### src/rtl/instr_fetch_unit.sv
// Instruction fetch stage: owns the PC, fetches one instruction word at a
// time from instruction memory, holds it in the instruction register and
// offers it to decode. A taken-branch redirect replaces the PC and throws
// away any instruction that is held or still in flight.
//
// Handshakes:
//   imem_req/imem_ack: imem_req and imem_addr stay stable from the first
//     request cycle up to and including the cycle imem_ack is high; the
//     read data is taken in that same ack cycle. A request is never
//     withdrawn early except by reset.
//   instr_valid/instr_ready: the held word moves to decode on a rising edge
//     where instr_valid and instr_ready are both 1 and redirect is 0.
//     instr_valid never depends on instr_ready, and instr, opcode and
//     instr_pc stay frozen while the word waits.
module instr_fetch_unit #(
  parameter int                  PC_WIDTH    = 16,
  parameter int                  INSTR_WIDTH = 16,
  parameter logic [PC_WIDTH-1:0] RESET_PC    = '0
) (
  input  logic                   clk,
  input  logic                   rst_n,
  // instruction memory read port
  output logic                   imem_req,
  output logic [PC_WIDTH-1:0]    imem_addr,
  input  logic                   imem_ack,
  input  logic [INSTR_WIDTH-1:0] imem_rdata,
  // decode side
  output logic                   instr_valid,
  input  logic                   instr_ready,
  output logic [INSTR_WIDTH-1:0] instr,
  output logic [3:0]             opcode,
  output logic [PC_WIDTH-1:0]    instr_pc,
  // branch redirect
  input  logic                   redirect,
  input  logic [PC_WIDTH-1:0]    redirect_pc,
  output logic [PC_WIDTH-1:0]    pc,
  // FSM state for debug and checkers: 0 IDLE, 1 FETCH, 2 HOLD, 3 DRAIN
  output logic [1:0]             state_dbg
);

  typedef enum logic [1:0] {
    IDLE  = 2'd0,
    FETCH = 2'd1,
    HOLD  = 2'd2,
    DRAIN = 2'd3
  } state_t;

  localparam logic [PC_WIDTH-1:0] PC_INC = {{(PC_WIDTH-1){1'b0}}, 1'b1};

  state_t                 state_q, state_d;
  logic [PC_WIDTH-1:0]    pc_q, pc_d;
  logic [PC_WIDTH-1:0]    addr_q, addr_d;
  logic [INSTR_WIDTH-1:0] instr_q;
  logic [PC_WIDTH-1:0]    instr_pc_q;
  logic                   capture;

  // Next-state, next-PC and capture decision; redirect takes priority in
  // every state.
  always_comb begin
    state_d = state_q;
    pc_d    = pc_q;
    capture = 1'b0;
    case (state_q)
      IDLE: begin
        state_d = FETCH;
        if (redirect) pc_d = redirect_pc;
      end
      FETCH: begin
        if (redirect) begin
          pc_d = redirect_pc;
          // With ack the stale word is simply dropped and a new request
          // starts; without ack the old request must still be finished.
          state_d = imem_ack ? FETCH : DRAIN;
        end else if (imem_ack) begin
          capture = 1'b1;
          pc_d    = pc_q + PC_INC;
          state_d = HOLD;
        end
      end
      HOLD: begin
        if (redirect) begin
          pc_d    = redirect_pc;
          state_d = FETCH;
        end else if (instr_ready) begin
          state_d = FETCH;
        end
      end
      DRAIN: begin
        if (redirect) pc_d = redirect_pc;
        if (imem_ack) state_d = FETCH;
      end
      default: begin
        state_d = IDLE;
      end
    endcase
  end

  // The request address tracks the PC whenever a fresh request is about to
  // start and is otherwise held, which keeps the old address alive in DRAIN.
  always_comb begin
    addr_d = addr_q;
    if (state_d == FETCH) addr_d = pc_d;
  end

  // State, PC and request address registers.
  always_ff @(posedge clk or negedge rst_n) begin
    if (!rst_n) begin
      state_q <= IDLE;
      pc_q    <= RESET_PC;
      addr_q  <= RESET_PC;
    end else begin
      state_q <= state_d;
      pc_q    <= pc_d;
      addr_q  <= addr_d;
    end
  end

  // Instruction register and its fetch address, loaded only on an
  // accepted (non-redirected) memory response.
  always_ff @(posedge clk or negedge rst_n) begin
    if (!rst_n) begin
      instr_q    <= '0;
      instr_pc_q <= '0;
    end else if (capture) begin
      instr_q    <= imem_rdata;
      instr_pc_q <= pc_q;
    end
  end

  // Outputs decode registered state only.
  always_comb begin
    imem_req    = (state_q == FETCH) || (state_q == DRAIN);
    imem_addr   = addr_q;
    instr_valid = (state_q == HOLD);
    instr       = instr_q;
    opcode      = instr_q[INSTR_WIDTH-1 -: 4];
    instr_pc    = instr_pc_q;
    pc          = pc_q;
    state_dbg   = state_q;
  end

endmodule

### config.mk
export PLATFORM = asap7
export DESIGN_NAME = instr_fetch_unit
export DESIGN_NICKNAME = d
export VERILOG_FILES = /design/src/rtl/instr_fetch_unit.sv
export SDC_FILE = /design/constraint.sdc
export NUM_CORES = 1
export LEC_CHECK = 0
export ABC_AREA = 1
export BUFFER_PORTS_ARGS = -buffer_cell BUFx2_ASAP7_75t_R
export CORE_MARGIN = 1.2
export CORE_UTILIZATION = 58
export CORNER = BC
export CTS_CLUSTER_DIAMETER = 20
export DETAILED_ROUTE_END_ITERATION = 12
export GPL_ROUTABILITY_DRIVEN = 0
export PLACE_DENSITY = 0.87
export SLEW_MARGIN = 20
export SYNTH_ARGS = -nofsm -noshare
export SYNTH_HDL_FRONTEND = slang
export SYNTH_SLANG_ARGS = --single-unit
### constraint.sdc
# times in ps, capacitances in fF
create_clock -name clk -period 640 [get_ports clk]
set_clock_uncertainty 20 [all_clocks]
set_input_delay 64 -clock clk [delete_from_list [all_inputs] [get_ports clk]]
set_output_delay 64 -clock clk [all_outputs]
set_load 10 [all_outputs]
==> flow_metrics.py, run 1 <==
metrics = {
    "sta": {
        "rsz0062_at_grt": "no",
        "tns_ps": 0,
        "slew_viol_final": 0,
        "hold_viol": 0,
        "setup_viol": 0,
        "post-route-period-util_pct": 53.7,
        "tightest_slew_ps": 214,
        "clock.fmax_ghz": 2.91,
        "maxSlewHeadroom_pct": 33.0,
        "finalCriticalPeriod_ps": 343,
    },
    "clock_tree": {
        "htreeDepth": 3,
        "clk_pin_slew_ps": 23,
        "post-cts-setup-buffers": 0,
        "clk_latency_ps": 45,
        "clockRootBuffer": "BUFx2",
        "cts_sinks": 66,
        "cts_tree": "built",
        "numCtsBuffers": 9,
        "clockBufferDepth": 2,
        "cts_resized": 0,
        "postCtsHoldBufs": 0,
    },
    "place": {
        "post-place-cells": 593,
        "dp_hpwl_um": 817,
        "io_buffers": 108,
        "placed_area_sq_um": 61.7,
    },
    "critical_path": {
        "cp_max_fo": 44,
        "cp_data_required_time_ps": 650,
        "crit_start": "redirect",
        "crit_chain": "BUFx2 -> INVx4 -> NAND2x2 -> OA21x2 -> NAND2x2 -> INVx3 -> AO21x1",
        "endpoint_kind": "register",
        "worstPathArrival_ps": 353,
        "crit_slowest_cell": "NAND2x2",
        "worstRegToRegCells": 7,
        "regToRegSetupSlack_ps": 310,
        "path_common_cell": "NAND2x2",
        "critPathLaunchType": "primary input",
        "crit_type": "in2reg",
        "crit_end": "imem_addr[0]$_DFFE_PN0P_",
        "r2r-end": "imem_addr[0]$_DFFE_PN0P_",
        "critPathMaxStageDelay_ps": 73,
        "r2r-start": "state_dbg[1]$_DFF_PN0_",
    },
    "cells_and_area": {
        "regArea_sq_um": 25.0,
        "multiInputGateArea_sq_um": 19.8,
        "area.growth.synth_to_final_pct": 25.1,
        "layout-drive-gt1-share_pct": 29.9,
        "layoutNonFillerInstCount": 609,
        "postLayoutCellArea_sq_um": 63.2,
        "fin_nets": 573,
        "fillers": 447,
        "antennaDiodeCount": 0,
    },
    "global_route": {
        "grt_pass1_vias": 3469,
        "grt_pass1_wl_mm": 1.65,
        "overflow": 0,
        "grt_max_degree": 67,
        "track_usage_pct": 9.34,
    },
    "floorplan": {
        "io_pins": 109,
        "dieWidth_um": 11.7,
        "dieArea_sq_um": 138,
        "chipHeight_um": 11.7,
        "core_sq_um": 85.3,
        "num_rows": 34,
        "start_util_pct": 59.2,
    },
    "pwr": {
        "total_power_w": 0.000586,
        "pwr_density_cell_nw_per_um2": 9270,
        "ir_drop_v": 0.00244,
        "leakagePower_nw": 27.7,
    },
    "drt": {
        "drt_iter0_markers": 77,
        "route.detailed.drc": 0,
        "wirelength_mm": 1.03,
        "wl_per_cell_um": 1.69,
        "num_vias": 3640,
        "first_pass_iters": 2,
        "drtAntennaViolNets": 0,
        "vias_per_cell": 5.98,
    },
    "synth": {
        "synth_area_sq_um": 50.5,
        "netlist_top_cells_area": "DFFASRHQNx1 (50%), INVx1 (7.6%), NOR2x1 (6.4%), AO21x1 (6.1%), AOI21x1 (5.3%)",
        "synth_seq_cells": 66,
        "avgSynthCellArea_sq_um": 0.137,
        "yosysTopAreaCell": "DFFASRHQNx1",
        "synth_top_area_share_pct": 49.5,
        "ys_types": 28,
        "seq_area_frac_synth_pct": 49.5,
        "syn_inst": 370,
        "yosysWarnings": 1,
    },
    "worst_hold_path": {
        "hold_class": "in2reg",
    },
    "status": {
        "status": "complete, no violations",
    },
    "job": {
        "maxCapViolCount": 0,
    },
}
[flip-flops by register name, summed over array words and instances, names as in the netlist]
signal and cells:
instr 16, state_dbg 2, imem_addr 16, pc 16, instr_pc 16
[kinds of logic after synthesis]
group | count (synthesis) | synth area share, %
xor gates and xnor gates | 1 | 0.318
and+or+nand+nor | 112 | 21.7
AOI/OAI and AO/OA | 80 | 17.1
buffers and inverters | 110 | 11.2
DFF | 66 | 49.5
other | 1 | 0.0866
[cells in the final DEF, fill, tap and decap left out]
master | netlist | layout
INVx4 | 2 | 2
OR2x2 | 1 | 1
OA21x2 | 4 | 4
AND2x4 | 9 | 9
AOI22x1 | 6 | 6
DFFASRHQNx1 | 66 | 66
TIEHIx1 | 1 | 66
AO31x2 | 1 | 1
AO22x1 | 6 | 6
AND4x1 | 1 | 1
AOI21x1 | 23 | 23
BUFx12 | 0 | 2
AO21x1 | 35 | 35
NAND3x1 | 3 | 3
NOR2x1 | 37 | 37
INVx1 | 88 | 88
BUFx2 | 15 | 121
INVx3 | 2 | 3
NAND3x2 | 1 | 1
XOR2x2 | 1 | 1
AND2x2 | 14 | 14
AND3x1 | 19 | 19
AO32x1 | 4 | 4
NAND2x1 | 24 | 24
NOR3x1 | 1 | 1
OA22x2 | 1 | 1
NAND2x2 | 2 | 2
[final cells by class]
class                           instances  area share [%]
Timing Repair Buffer                  108            12.5
Inverter                               92            6.60
Sequential cell                        66            39.6
Tie cell                               66            4.57
Clock buffer                           15            2.24
Tap cell                               68            3.14
Clock inverter                          1           0.115
Multi-Input combinational cell        193            31.3
[how the worst min path moves through the flow]
stage	slack (ps)	depth (start not counted)	endpoint	from
2_1_floorplan	27	0	imem_addr[0]$_DFFE_PN0P_	rst_n
3_3_place_gp	26	2	instr_pc[15]$_DFFE_PN0P_	instr_pc[15]$_DFFE_PN0P_
3_5_place_dp	26	2	instr_pc[14]$_DFFE_PN0P_	instr_pc[14]$_DFFE_PN0P_
4_1_cts	9	3	pc[2]$_DFF_PN0_	redirect_pc[2]
5_1_grt	8	3	pc[2]$_DFF_PN0_	redirect_pc[2]
6_report	10	3	pc[2]$_DFF_PN0_	redirect_pc[2]
[metrics by stage]
step | utilization [%] | hold slack [ps] | worst slack [ps]
after detailed placement | 72.4 | 26.1 | 262
after global placement | 72.4 | 26.0 | 270
final | 74.1 | 9.72 | 297
after floorplan | - | 27.1 | 394
after CTS | 74.1 | 9.40 | 308
after global routing | 74.1 | 7.80 | 291
[per-layer routing]
metal | up-vias | wire [um] | part of all wire, % | global-route usage [%]
M7 | - | 0 | 0 | 0
M6 | 0 | 0 | 0 | 0
M5 | 0 | 42 | 4.1 | 2.48
M4 | 54 | 152 | 15 | 4.15
M3 | 275 | 475 | 46 | 18.2
M2 | 1916 | 358 | 35 | 21.0
M1 | 1395 | - | - | -
[synthesized netlist by cell type (all sizes together)]
cell type	count
BUF	18
AO32	4
TIEHI	1
AND2	23
OR2	1
AOI21	23
NOR3	1
INV	92
AO31	1
AND4	1
NAND3	4
OA22	1
XOR2	1
AOI22	6
AND3	19
DFFASRHQN	66
NOR2	37
NAND2	26
AO22	6
OA21	4
AO21	35
[power breakdown]
group,leakage [nW],switching [W],internal (W)
combinational,19.0,0.000209,0.0000793
sequential,7.61,0.0000197,0.000178
clock,1.07,0.0000524,0.0000482
total,27.7,0.000281,0.000305
[worst max-delay path: cells and delay by family]
family                 cells  cell delay (ps)
AO/OA/AOI/OAI              2               53
buffers and inverters      3              109
AND/OR/NAND/NOR            2               98
Note: power is estimated with default switching activity, not from simulation.
==> run 2: changes to the inputs <==
--- a/config.mk
+++ b/config.mk
@@ -8,12 +8,12 @@
 export ABC_AREA = 1
 export BUFFER_PORTS_ARGS = -buffer_cell BUFx2_ASAP7_75t_R
 export CORE_MARGIN = 1.2
-export CORE_UTILIZATION = 58
+export CORE_UTILIZATION = 54
 export CORNER = BC
 export CTS_CLUSTER_DIAMETER = 20
 export DETAILED_ROUTE_END_ITERATION = 12
 export GPL_ROUTABILITY_DRIVEN = 0
-export PLACE_DENSITY = 0.87
+export PLACE_DENSITY = 0.82
 export SLEW_MARGIN = 20
 export SYNTH_ARGS = -nofsm -noshare
 export SYNTH_HDL_FRONTEND = slang
==> constraint.sdc (replaced) <==
# times in ps, capacitances in fF
create_clock -name clk -period 345 [get_ports clk]
set_clock_uncertainty 20 [all_clocks]
set_input_delay 34.5 -clock clk [delete_from_list [all_inputs] [get_ports clk]]
set_output_delay 34.5 -clock clk [all_outputs]
set_load 10 [all_outputs]
==> flow_metrics.py, run 2 (same netlist as run 1, synthesis figures left out) <==
metrics = {
    "pwr": {
        "leakagePower_nw": 30.5,
        "total_power_w": 0.00112,
        "pwr_density_cell_nw_per_um2": 16600,
        "ir_drop_v": 0.00513,
    },
    "floorplan": {
        "start_util_pct": 55.6,
        "core_sq_um": 90.8,
        "chipHeight_um": 12.1,
        "dieWidth_um": 12.1,
        "io_pins": 109,
        "num_rows": 35,
        "dieArea_sq_um": 146,
    },
    "drt": {
        "wl_m2_um": 416,
        "vias_per_cell": 5.97,
        "route.detailed.drc": 0,
        "drt_iter0_markers": 77,
        "wl_m4_um": 123,
        "wl_m3_um": 564,
        "drtAntennaViolNets": 0,
        "first_pass_iters": 4,
        "wirelength_mm": 1.16,
        "num_vias": 3991,
        "wl_per_cell_um": 1.73,
    },
    "sta": {
        "tns_ps": 0,
        "maxSlewHeadroom_pct": 28.6,
        "rsz0062_at_grt": "no",
        "clock.fmax_ghz": 3.73,
        "tightest_slew_ps": 228,
        "setup_viol": 0,
        "post-route-period-util_pct": 77.7,
        "hold_viol": 0,
        "finalCriticalPeriod_ps": 268,
        "slew_viol_final": 0,
    },
    "cells_and_area": {
        "layout-drive-gt1-share_pct": 36.7,
        "area.growth.synth_to_final_pct": 34.0,
        "final_common_cell": "BUFx2",
        "fillers": 464,
        "antennaDiodeCount": 0,
        "regArea_sq_um": 25.0,
        "final_cell_mix": "BUFx2 (174), INVx1 (88), DFFASRHQNx1 (66), TIEHIx1 (66), NOR2x1 (37)",
        "multiInputGateArea_sq_um": 19.8,
        "postLayoutCellArea_sq_um": 67.7,
        "fin_nets": 632,
    },
    "global_route": {
        "track_usage_pct": 9.57,
        "grtUsagem3_pct": 18.9,
        "grt_max_degree": 67,
        "overflow": 0,
        "grt-busiest-layer": "M2",
        "grt_pass1_vias": 3775,
        "grt_util_m2_pct": 22.0,
        "grt_pass1_wl_mm": 1.82,
        "grt_use_m4_pct": 2.65,
    },
    "worst_hold_path": {
        "hold_class": "in2async",
    },
    "status": {
        "status": "complete, no violations",
    },
    "clock_tree": {
        "postCtsHoldBufs": 46,
        "clockRootBuffer": "BUFx2",
        "clockBufferDepth": 2,
        "cts_resized": 0,
        "post-cts-setup-buffers": 0,
        "clk_latency_ps": 46,
        "clk_pin_slew_ps": 25,
        "cts_sinks": 66,
        "htreeDepth": 3,
        "cts_tree": "built",
        "numCtsBuffers": 9,
    },
    "critical_path": {
        "crit_chain": "NAND3x2 -> INVx4 -> NAND2x2 -> OA21x2 -> NAND2x2 -> INVx3 -> AO21x1",
        "worstPathArrival_ps": 281,
        "path_common_cell": "NAND2x2",
        "crit_type": "reg2reg",
        "cp_data_required_time_ps": 358,
        "critPathLaunchType": "register",
        "cp_max_fo": 19,
        "endpoint_kind": "register",
        "critPathMaxStageDelay_ps": 62,
        "crit_slowest_cell": "DFFASRHQNx1",
    },
    "place": {
        "placed_area_sq_um": 61.9,
        "io_buffers": 108,
        "dp_hpwl_um": 844,
    },
    "job": {
        "maxCapViolCount": 0,
    },
}
run 2: cell types whose count changed in the layout (fill, tap and decap cells not counted):
cell,before,now
BUFx2,121,174
INVx4,2,3
INVx3,3,4
BUFx12,2,3
BUFx3,0,2
run 2: worst paths after layout:
check                                                 to                      from  slack, ps  cells after the start
worst max register to register  imem_addr[3]$_DFFE_PN0P_    state_dbg[1]$_DFF_PN0_         77                      7
max in group asynchronous           instr[5]$_DFFE_PN0P_                     rst_n        249                      1
min in group clk                         pc[1]$_DFF_PN0_            redirect_pc[1]          2                      5
worst min-delay path                instr[1]$_DFFE_PN0P_                     rst_n          1                      1
worst min register to register  instr_pc[15]$_DFFE_PN0P_  instr_pc[15]$_DFFE_PN0P_         27                      2
worst max-delay path            imem_addr[3]$_DFFE_PN0P_    state_dbg[1]$_DFF_PN0_         77                      7
run 2: final cells by class:
| type | count | share of cell area [%] |
|---|---|---|
| flip-flops and latches | 66 | 37.0 |
| multi-input cells | 193 | 29.2 |
| repair buffers | 167 | 18.0 |
| inverters | 92 | 6.16 |
| tie cells | 66 | 4.27 |
| well taps | 70 | 3.02 |
| clock buffers | 12 | 2.00 |
| clock inverters | 3 | 0.345 |
run 2: per-layer routing:
layer  up-vias  share of wire (%)
M1        1512                  -
M2        2124                 36
M3         298                 49
M4          57                 11
M5           0                4.7
M6           0                  0
M7           -                  0
run 2: critical path: cells and delay by family (launching register included):
family / cells / cell delay (ps)
AO/OA/AOI/OAI: 2 / 41
AND/OR/NAND/NOR: 3 / 65
flip-flops: 1 / 62
buffers and inverters: 2 / 57
run 2: report_power, final:
group	leakage (nW)	switching, W	internal [W]	total [W]
clock	1.24	0.000107	0.0000981	0.000205
combinational	21.7	0.000393	0.000158	0.000551
sequential	7.61	0.0000371	0.000329	0.000366
run 2: stage by stage:
step / setup WS (ps) / hold slack [ps] / utilization, % / instances
2_1_floorplan: 99.4 / -2.40 / - / 435
6_report: 77.1 / 1.39 / 74.5 / 669
5_1_grt: 71.6 / 0.636 / 74.5 / 669
4_1_cts: 81.4 / 0.0178 / 73.6 / 658
3_5_place_dp: 85.1 / 26.2 / 68.2 / 597
3_3_place_gp: 88.7 / 25.8 / 68.2 / 597
==> run 3: changes to the inputs <==
==> constraint.sdc (replaced) <==
# times in ps, capacitances in fF
create_clock -name clk -period 270 [get_ports clk]
set_clock_uncertainty 20 [all_clocks]
set_input_delay 27 -clock clk [delete_from_list [all_inputs] [get_ports clk]]
set_output_delay 27 -clock clk [all_outputs]
set_load 10 [all_outputs]
==> flow_metrics.py, run 3 (same netlist as run 1, synthesis figures left out) <==
metrics = {
    "clock_tree": {
        "clk_latency_ps": 48,
        "htreeDepth": 3,
        "clockRootBuffer": "BUFx2",
        "clk_pin_slew_ps": 32,
        "clockBufferDepth": 2,
        "numCtsBuffers": 9,
        "post-cts-setup-buffers": 0,
        "cts_tree": "built",
        "postCtsHoldBufs": 78,
        "cts_resized": 0,
        "cts_sinks": 66,
    },
    "floorplan": {
        "dieArea_sq_um": 146,
        "core_sq_um": 90.8,
        "io_pins": 109,
        "chipHeight_um": 12.1,
        "dieWidth_um": 12.1,
        "num_rows": 35,
        "start_util_pct": 55.6,
    },
    "sta": {
        "clock.fmax_ghz": 3.87,
        "rsz0062_at_grt": "no",
        "tns_ps": 0,
        "post-route-period-util_pct": 95.6,
        "maxSlewHeadroom_pct": 51.8,
        "finalCriticalPeriod_ps": 258,
        "tightest_slew_ps": 154,
        "slew_viol_final": 0,
        "setup_viol": 0,
        "hold_viol": 0,
    },
    "drt": {
        "drtAntennaViolNets": 0,
        "num_vias": 4151,
        "wirelength_mm": 1.19,
        "wl_per_cell_um": 1.70,
        "route.detailed.drc": 0,
        "drt_iter0_markers": 68,
        "vias_per_cell": 5.96,
        "first_pass_iters": 3,
    },
    "global_route": {
        "grt_max_degree": 67,
        "track_usage_pct": 9.96,
        "overflow": 0,
        "grt_pass1_vias": 3925,
        "grt_pass1_wl_mm": 1.89,
    },
    "pwr": {
        "swShare_pct": 49.7,
        "ir_drop_v": 0.00647,
        "power.share.clock_pct": 17.0,
        "p_seq_share_pct": 32.8,
        "pwr_density_cell_nw_per_um2": 20500,
        "p_sw_w": 0.000709,
        "power_frac_comb_pct": 50.2,
        "leakagePower_nw": 31.6,
        "intPower_w": 0.000719,
    },
    "cells_and_area": {
        "utilization_pct": 76.8,
        "layoutNonFillerInstCount": 697,
        "layout-drive-gt1-share_pct": 39.6,
        "final_common_cell": "BUFx2",
        "antennaDiodeCount": 0,
        "fin_nets": 659,
        "final_cell_mix": "BUFx2 (199), INVx1 (88), DFFASRHQNx1 (66), TIEHIx1 (66), NOR2x1 (37)",
        "area.growth.synth_to_final_pct": 38.1,
    },
    "critical_path": {
        "critPathLaunchType": "register",
        "cp_data_required_time_ps": 284,
        "endpoint_kind": "register",
        "worstPathArrival_ps": 272,
        "regToRegSetupSlack_ps": 12,
        "crit_type": "reg2reg",
        "cp_max_fo": 19,
    },
    "place": {
        "post-place-cells": 599,
        "dp_hpwl_um": 839,
        "io_buffers": 108,
    },
    "status": {
        "status": "complete, no violations",
    },
    "job": {
        "maxCapViolCount": 0,
    },
    "worst_hold_path": {
        "hold_class": "in2reg",
    },
}
run 3: cell count changes in the layout (fill, tap and decap cells not counted), sizes merged:
cell	previous run	this run
INV	95	97
CKINVDC	0	1
BUF	179	204
run 3: power groups by stage:
stage          Sequential, W  Combinational [W]  Clock [W]
6_report            0.000468           0.000717   0.000243
5_1_grt             0.000472           0.000739   0.000255
4_1_cts             0.000467           0.000716   0.000244
3_5_place_dp        0.000476           0.000688          0
3_3_place_gp        0.000476           0.000683          0
2_1_floorplan       0.000470           0.000553          0
run 3: metal layers:
layer | global-route usage, % | routed length [um] | share of wire [%]
M7 | 0 | 0 | 0
M6 | 0 | 0 | 0
M3 | 20.4 | 585 | 49
M2 | 22.1 | 424 | 36
M5 | 3.04 | 48 | 4.0
M4 | 3.19 | 128 | 11
run 3: worst max-delay path, cell delays in order (launching register included):
cell,delay [ps]
DFFASRHQNx1,62
NAND3x2,30
INVx4,20
NAND2x2,13
OA21x2,21
NAND2x2,20
INVx3,31
AO21x1,20
run 3: path summary, 6_finish.rpt:
path                                                 end  cells past startpoint                     start
worst min register to register  instr_pc[12]$_DFFE_PN0P_                      2  instr_pc[12]$_DFFE_PN0P_
worst max-delay path            imem_addr[2]$_DFFE_PN0P_                      7    state_dbg[1]$_DFF_PN0_
worst max register to register  imem_addr[2]$_DFFE_PN0P_                      7    state_dbg[1]$_DFF_PN0_
min in group asynchronous           instr[1]$_DFFE_PN0P_                      4                     rst_n
max in group asynchronous               pc[12]$_DFF_PN0_                      4                     rst_n
worst min-delay path                instr[2]$_DFFE_PN0P_                      5             imem_rdata[2]
run 3: per-stage QoR:
step                      setup slack, ps  hold slack, ps  cell area [sq um]  power (W)
after detailed placement             17.9            22.8               62.1    0.00116
after floorplan                      24.4           -9.90               53.3    0.00102
after CTS                            14.1            1.95               69.5    0.00143
final                                11.8            2.56               69.8    0.00143
after global routing                 5.30         -0.0781               69.8    0.00147
after global placement               21.3            23.3               62.1    0.00116
run 3: final cells by class:
class / instances / area [sq um]
clock buffers: 10 / 0.889
repair buffers: 194 / 14.2
tie cells: 66 / 2.89
flip-flops and latches: 66 / 25.0
well taps: 70 / 2.04
multi-input cells: 193 / 19.8
clock inverters: 6 / 0.787
inverters: 92 / 4.17
fillers: 447 / 21.1
